===== config.mk =====
export PLATFORM = ihp-sg13g2
export DESIGN_NAME = vga_scan_ctl
export DESIGN_NICKNAME = d
export VERILOG_FILES = /design/src/rtl/vga_scan_ctl.sv
export SDC_FILE = /design/constraint.sdc
export NUM_CORES = 1
export LEC_CHECK = 0
export BUFFER_PORTS_ARGS = -buffer_cell sg13g2_buf_2
export CORE_MARGIN = 20
export CORE_UTILIZATION = 45
export CTS_CLUSTER_SIZE = 7
export DETAILED_ROUTE_END_ITERATION = 6
export PLACE_DENSITY = 0.69
export SLEW_MARGIN = 15
export SYNTH_ARGS = -nofsm -noshare
export SYNTH_HDL_FRONTEND = slang
export SYNTH_SLANG_ARGS = --single-unit

===== constraint.sdc =====
create_clock -name clk -period 1.8 [get_ports clk]
set_input_delay 0.09 -clock clk [delete_from_list [all_inputs] [get_ports clk]]
set_output_delay 0.09 -clock clk [all_outputs]
set_load 0.02 [all_outputs]

===== src/rtl/vga_scan_ctl.sv =====
// rtl/vga_scan_ctl.sv - gmem scan-out controller: VGA timing, 2x upscale addressing, read-latency alignment
module vga_scan_ctl #(
    parameter int H_ACTIVE    = 640,
    parameter int H_FP        = 16,
    parameter int H_SYNC      = 96,
    parameter int H_BP        = 48,
    parameter int V_ACTIVE    = 480,
    parameter int V_FP        = 10,
    parameter int V_SYNC      = 2,
    parameter int V_BP        = 33,
    parameter int CLK_DIV     = 2,
    parameter int SCALE_SHIFT = 1,
    parameter int ADDR_W      = 17,
    parameter int COLOR_W     = 8,
    parameter bit SYNC_POL    = 1'b0,
    parameter int RD_LAT      = 2
) (
    input  logic               clk,
    input  logic               rst,
    input  logic               en,
    output logic [ADDR_W-1:0]  vgactl_addr,
    input  logic [COLOR_W-1:0] vgactl_dat,
    output logic [COLOR_W-1:0] pix,
    output logic               hsync,
    output logic               vsync,
    output logic               de,
    output logic               frame_start,
    output logic               vblank
);

    localparam int H_TOTAL = H_ACTIVE + H_FP + H_SYNC + H_BP;
    localparam int V_TOTAL = V_ACTIVE + V_FP + V_SYNC + V_BP;
    localparam int H_W     = $clog2(H_TOTAL);
    localparam int V_W     = $clog2(V_TOTAL);
    localparam int DIV_W   = (CLK_DIV > 1) ? $clog2(CLK_DIV) : 1;
    localparam int FB_W    = H_ACTIVE >> SCALE_SHIFT;

    localparam logic [DIV_W-1:0]  DIV_LAST   = DIV_W'(CLK_DIV - 1);
    localparam logic [H_W-1:0]    H_LAST     = H_W'(H_TOTAL - 1);
    localparam logic [H_W-1:0]    H_ACT_C    = H_W'(H_ACTIVE);
    localparam logic [H_W-1:0]    HS_BEG     = H_W'(H_ACTIVE + H_FP);
    localparam logic [H_W-1:0]    HS_END     = H_W'(H_ACTIVE + H_FP + H_SYNC - 1);
    localparam logic [V_W-1:0]    V_LAST     = V_W'(V_TOTAL - 1);
    localparam logic [V_W-1:0]    V_ACT_C    = V_W'(V_ACTIVE);
    localparam logic [V_W-1:0]    VS_BEG     = V_W'(V_ACTIVE + V_FP);
    localparam logic [V_W-1:0]    VS_END     = V_W'(V_ACTIVE + V_FP + V_SYNC - 1);
    localparam logic [V_W-1:0]    SCALE_MASK = V_W'((1 << SCALE_SHIFT) - 1);
    localparam logic [ADDR_W-1:0] FB_W_A     = ADDR_W'(FB_W);

    // Scan position and the framebuffer row base that tracks (v >> SCALE_SHIFT) * FB_W.
    logic [DIV_W-1:0]  div_cnt;
    logic [H_W-1:0]    h_cnt;
    logic [V_W-1:0]    v_cnt;
    logic [ADDR_W-1:0] row_base;

    logic              tick;
    logic              h_wrap;
    logic              v_wrap;
    logic [V_W-1:0]    v_next;
    logic              row_step;

    // Counter-domain decode of the current scan position.
    logic              act_c;
    logic              hs_c;
    logic              vs_c;
    logic              vb_c;
    logic              fs_c;
    logic [ADDR_W-1:0] addr_c;

    // Flags delayed by 1+RD_LAT clocks so they line up with vgactl_dat.
    logic [RD_LAT:0]   act_p;
    logic [RD_LAT:0]   hs_p;
    logic [RD_LAT:0]   vs_p;
    logic [RD_LAT:0]   vb_p;
    logic [RD_LAT:0]   fs_p;

    // Pixel tick and wrap conditions; the row base only steps when the scaled row changes.
    always_comb begin
        tick     = en && (div_cnt == DIV_LAST);
        h_wrap   = (h_cnt == H_LAST);
        v_wrap   = (v_cnt == V_LAST);
        v_next   = v_cnt + 1'b1;
        row_step = ((v_next & SCALE_MASK) == '0) && (v_next < V_ACT_C);
    end

    // Divider, horizontal/vertical counters and incremental row base; en=0 parks everything at (0,0).
    always_ff @(posedge clk) begin
        if (rst || !en) begin
            div_cnt  <= '0;
            h_cnt    <= '0;
            v_cnt    <= '0;
            row_base <= '0;
        end else begin
            div_cnt <= tick ? '0 : div_cnt + 1'b1;
            if (tick) begin
                if (h_wrap) begin
                    h_cnt <= '0;
                    if (v_wrap) begin
                        v_cnt    <= '0;
                        row_base <= '0;
                    end else begin
                        v_cnt <= v_next;
                        if (row_step) begin
                            row_base <= row_base + FB_W_A;
                        end
                    end
                end else begin
                    h_cnt <= h_cnt + 1'b1;
                end
            end
        end
    end

    // Timing flags and read address for the current position; all gated by en so a
    // disabled scan produces blank, sync-inactive entries right away.
    always_comb begin
        act_c  = en && (h_cnt < H_ACT_C) && (v_cnt < V_ACT_C);
        hs_c   = en && (h_cnt >= HS_BEG) && (h_cnt <= HS_END);
        vs_c   = en && (v_cnt >= VS_BEG) && (v_cnt <= VS_END);
        vb_c   = en && (v_cnt >= V_ACT_C);
        fs_c   = en && (h_cnt == '0) && (v_cnt == '0) && (div_cnt == '0);
        addr_c = '0;
        if (act_c) begin
            addr_c = row_base + ADDR_W'(h_cnt >> SCALE_SHIFT);
        end
    end

    // Registered gmem read address, zero outside the active area.
    always_ff @(posedge clk) begin
        if (rst) begin
            vgactl_addr <= '0;
        end else begin
            vgactl_addr <= addr_c;
        end
    end

    // Flag delay line; stage 0 is captured alongside vgactl_addr.
    always_ff @(posedge clk) begin
        if (rst) begin
            act_p <= '0;
            hs_p  <= '0;
            vs_p  <= '0;
            vb_p  <= '0;
            fs_p  <= '0;
        end else begin
            act_p <= {act_p[RD_LAT-1:0], act_c};
            hs_p  <= {hs_p[RD_LAT-1:0], hs_c};
            vs_p  <= {vs_p[RD_LAT-1:0], vs_c};
            vb_p  <= {vb_p[RD_LAT-1:0], vb_c};
            fs_p  <= {fs_p[RD_LAT-1:0], fs_c};
        end
    end

    // Output registers: pixel data meets its delayed flags here.
    always_ff @(posedge clk) begin
        if (rst) begin
            pix         <= '0;
            de          <= 1'b0;
            hsync       <= ~SYNC_POL;
            vsync       <= ~SYNC_POL;
            frame_start <= 1'b0;
            vblank      <= 1'b0;
        end else begin
            pix         <= act_p[RD_LAT] ? vgactl_dat : '0;
            de          <= act_p[RD_LAT];
            hsync       <= hs_p[RD_LAT] ? SYNC_POL : ~SYNC_POL;
            vsync       <= vs_p[RD_LAT] ? SYNC_POL : ~SYNC_POL;
            frame_start <= fs_p[RD_LAT];
            vblank      <= vb_p[RD_LAT];
        end
    end

endmodule

=== Word-level counts from Yosys, hierarchy flattened ===
Index checks and enable logic that the tools add are counted.

* Add/subtract/negate cells: 5
* Magnitude comparators: 8
* Equal/unequal tests: 2
* Muxes and demuxes: 6
* Bitwise operators: 3
* Reductions and logical operators: 23

{| class="wikitable"
|+ Operators with widths
! operator !! number
|-
| 17-bit 2-to-1 mux || 2
|-
| 10-bit zero test || 3
|-
| 10-bit by 1-bit adder with 10-bit output, second input constant || 2
|-
| 10-bit equality test, second input constant || 2
|-
| 10-bit by 9-bit greater-or-equal comparator with 1-bit output, second input constant || 2
|-
| 10-bit by 9-bit less-than comparator with 1-bit output, second input constant || 2
|-
| 10-bit 2-to-1 mux || 2
|-
| 17-bit by 9-bit adder with 17-bit output || 1
|-
| 17-bit by 9-bit adder with 17-bit output, second input constant || 1
|-
| 1-bit logical AND || 12
|-
| 10-bit greater-or-equal comparator, second input constant || 1
|-
| 10-bit less-or-equal comparator, second input constant || 1
|-
| 10-bit by 9-bit less-or-equal comparator with 1-bit output, second input constant || 1
|-
| 10-bit less-than comparator, second input constant || 1
|-
| 2-bit OR reduction || 3
|-
| 1-bit NOT || 3
|-
| 3-bit AND reduction || 1
|-
| 1-bit 2-to-1 mux || 2
|-
| 2-bit AND reduction || 1
|-
| 2-bit nonzero test || 1
|-
| 1-bit adder, second input constant || 1
|-
| 1-bit zero test || 1
|-
| 1-bit logical OR || 1
|}

* Flip-flop bits (word level): 83
* Input bits: 11
* Word-level logic and storage cells: 63

=== Longest topological paths before layout ===
* Word-level depth: 5
* Mapped depth: 8
* Depth with buffers taken out: 6

=== Least setup slack after synthesis ===
OpenSTA, ideal clock, no wires.

* Kind: reg-to-reg
* From: reg div_cnt
* To: reg v_cnt[8]
* Library setup time: 122 ps
* Arrival: 1165 ps
* Slack: 513 ps
* Cell stages (with the launch flop): 7
* Buffers on the path: 0
* Clock period less this slack: 1287 ps
* Cells stage by stage: dfrbpq_1 and4_2 nand4_1 nor4_2 nand2_1 xor2_1 nor2_1

* Word-level cells in the longest chain between the ends: 2

{| class="wikitable"
|+ Ends and longest elaborated chain
! item !! line !! RTL
|-
| from (decl) || 51 || <nowiki>logic [DIV_W-1:0] div_cnt;</nowiki>
|-
| from (signal assigned) || 94 || <nowiki>div_cnt <= tick ? '0 : div_cnt + 1'b1;</nowiki>
|-
| 1-bit logical AND || 79 || <nowiki>tick = en && (div_cnt == DIV_LAST);</nowiki>
|-
| 2-bit AND reduction (no line) || - ||
|-
| to (signal assigned) || 102 || <nowiki>v_cnt <= v_next;</nowiki>
|-
| to (decl) || 53 || <nowiki>logic [V_W-1:0] v_cnt;</nowiki>
|}

Every way passes these cells.
A chain may end at the register's enable or synchronous reset.

=== Worst setup path in the final report ===
* From: reg v_cnt[5]
* To: reg row_base[14]

* Word-level cells in the longest chain between the ends: 5

{| class="wikitable"
|+ Ends and longest elaborated chain
! item !! line !! RTL
|-
| 10-bit by 1-bit adder with 10-bit output || 82 || <nowiki>v_next = v_cnt + 1'b1;</nowiki>
|-
| 10-bit by 9-bit less-than comparator with 1-bit output || 83 || <nowiki>row_step = ((v_next & SCALE_MASK) == '0) && (v_next < V_ACT_C);</nowiki>
|-
| 1-bit logical AND || 83 ||
|-
| 2-bit nonzero test (no line) || - ||
|-
| 3-bit AND reduction (no line) || - ||
|-
| to (signal assigned) || 104 || <nowiki>row_base <= row_base + FB_W_A;</nowiki>
|-
| to (decl) || 54 || <nowiki>logic [ADDR_W-1:0] row_base;</nowiki>
|}

Parallel ways exist; a longest one is shown, timed or not.

==> impl_results.md <==
- Hold_sp: rst
- Largest net degree at the start of global routing: 17
- Commonest non-fill, non-tap cells in the layout: 77 x dfrbpq_1, 77 x tiehi, 48 x nor2_1, 40 x buf_2, 21 x and2_1
- R2r startpoint: v_cnt[5]
- Worst r2r path cells: 8
- Core Footprint: 0.0134 mm^2
- Failing checks: max-fanout violations
- Post-Syn Instances: 341
- P&R area growth vs syn: 22.2%
- Max_slew headroom: 85.7%
- Post CTS Setup Buffer Count: 0
- Worst slew pin tran: 0.359 ns
- WP data arrival: 1.77 ns
- Max incr delay on CP: 0.24 ns
- CTS tree: built
- Critical path's slowest cell: dfrbpq_1
- Clk sink count: 77
- Final WL: 9.68 mm
- Seq cells post-synth: 77
- Hpwl dp: 7.43 mm
- Vias: 2587
- Crit end category: flop
- Tmin final: 1.55 ns
- DR WL/cell: 19.8 um
- Post-synthesis sequential area ratio: 59.4%
- Post-Syn Area: 0.00635 mm^2
- Skew-Pair Late Insertion Delay: 0.33 ns
- Layout cell share with drive strength beyond 1: 13.5%
- Metal3 wire len: 4.26 mm
- CTS clock-pin slew for the worst setup and hold paths: 0.03 ns
- Root Buffer: buf_4
- Final Hold Fails: 0
- Vias in the first global route: 2667
- Antenna Violating Nets Remaining: 0
- I/O Buffers: 40
- Fmax: 643 MHz
- Via density: 5.29
- Delay-heaviest family, CP: simple AND/OR/NAND/NOR gates
- Leak Pwr: 393 nW
- Power density over the cells: 450 mW/mm^2
- Metal4 Wirelength: 203 um
- Prevailing post-synth register cell: dfrbpq_1
- DRC: 0
- Placed cell count: 461
- Top Ports: 41
- Critical path type: reg2reg
- Metal2 WL: 5.22 mm
- CP startpoint: v_cnt[5]
- Gr usage total: 5.46%
- Initial core utilization: 47.3%
- Total grt overflow: 0
- Fin nets: 499
- Number of buffer and inverter stages on the critical path: 2
- Global-route wire length before repair: 15.8 mm
- Iter 0 DRT Violations: 83
- Initial antenna violation count: 0
- Worst EP required: 2.01 ns
- Routability Congestion: 0.553
- CP most frequent cell: buf_1
- RSZ-0062 raised after global routing: false
- Final period utilization: 86.3%
- Die area: 0.0252 mm^2
- # Max-Cap Violations: 0
- Syn. warnings: 1
- Rows: 30
- Worst path cell trace: and4_2 -> and4_1 -> xnor2_1 -> buf_1 -> buf_1 -> nand3_1 -> a21oi_1 -> o21ai_1
- Post-CTS Resized: 0
- Max-fanout violation count: 1
- Run status: finished with violations
- Worst Skew: 0.00587 ns
- Highest routed layer: Metal4
- Max clock buf depth: 2
- Diode count: 0
- Fin Setup TNS: 0 ns
- Slew Limit Fails: 0
- CTS H-tree depth: 4
- Hold Path Cell Cnt: 3
- Min-Delay Path Class: in2reg
- Mean Syn Cell Area: 18.6 um^2
- Crit start category: flop
- Finished Layout Cells: 489
- Yosys cell types: 33
- Drt pass-1 iters: 4
- Endpoints failing setup: 0
- Levels on crit path: 8
- Maximum vdd ir drop: 5.53 mV
- CTS buffer count: 17
- Tapcells: 0
- Die Y: 159 um
- Crit-path max FO: 8
- Chip Width: 159 um
==> what timing repair did <==
action | CTS | global route
endpoints found under the setup margin | 0 | 0
endpoints found under the hold margin | 8 | 0
hold buffers | 8 | 0
==> layout make-up <==
class / instances / area (um^2)
Fill cell: 709 / 5680
Sequential cell: 77 / 3770
Inverter: 10 / 54.4
Clock inverter: 3 / 16.3
Clock buffer: 17 / 392
Tie cell: 77 / 559
Multi-Input combinational cell: 238 / 2340
Timing Repair Buffer: 67 / 631
==> metal layers <==
| layer | global-route usage (%) | up-vias |
|---|---|---|
| Metal5 | 0 | - |
| Metal4 | 0.0715 | 0 |
| Metal3 | 8.92 | 46 |
| Metal2 | 13.4 | 1106 |
| Metal1 | - | 1435 |
==> stage by stage <==
| step | hold WS [ns] | instance area, um^2 | power, mW | setup slack, ns | util (%) |
|---|---|---|---|---|---|
| after floorplan | 0.177 | 6910 | 2.39 | 0.513 | - |
| after global placement | 0.240 | 7230 | 2.40 | 0.323 | 53.8 |
| after detailed placement | 0.244 | 7230 | 2.40 | 0.289 | 53.8 |
| after CTS | 0.0493 | 7770 | 3.52 | 0.276 | 57.8 |
| after global routing | 0.0597 | 7770 | 3.61 | 0.118 | 57.8 |
| final | 0.0524 | 7770 | 3.49 | 0.246 | 57.8 |
==> registers in the layout, indices dropped and copies added (netlist names) <==
name / flops
v_cnt: 10
act_p: 3
vblank: 1
div_cnt: 1
hs_p: 3
h_cnt: 10
frame_start: 1
vgactl_addr: 17
pix: 8
de: 1
row_base: 11
fs_p: 3
vb_p: 3
hsync: 1
vsync: 1
vs_p: 3
==> cell usage after synthesis, drive strengths merged, types with 10 or more instances <==
master,number,area share [%]
nor3,11,1.6
a21oi,20,2.9
xnor2,17,3.9
inv,10,0.86
nand4,12,2.1
buf,15,2.8
nand3,18,2.6
nor2b,16,2.3
xor2,12,2.7
o21ai,16,2.3
and2,21,3.0
nand2,14,1.6
nor2,50,5.8
dfrbpq,77,59
==> cells by family after synthesis <==
| group | after synthesis | synth area share (%) |
|---|---|---|
| other | 1 | 0.114 |
| flip-flops | 77 | 59.4 |
| buffers and inverters | 25 | 3.68 |
| AND/OR/NAND/NOR | 169 | 24.3 |
| XOR/XNOR | 29 | 6.62 |
| AO/OA/AOI/OAI | 40 | 5.91 |
==> worst register-to-register path, stage by stage (launching register included) <==
cell,delay [ns]
dfrbpq_1,0.24
and4_2,0.22
and4_1,0.20
xnor2_1,0.16
buf_1,0.20
buf_1,0.15
nand3_1,0.11
a21oi_1,0.11
o21ai_1,0.06
==> final timing paths <==
| path | endpoint | slack [ns] |
|---|---|---|
| min reg2reg | fs_p[1] | 0.26 |
| max | row_base[14] | 0.25 |
| min | hs_p[1] | 0.05 |
| max reg2reg | row_base[14] | 0.25 |
==> power breakdown <==
group          internal (mW)  switching, mW
Clock                  0.674          0.425
Combinational         0.0271         0.0456
Sequential              2.32        0.00278
Total                   3.02          0.473
(Power assumes the default switching activity.)
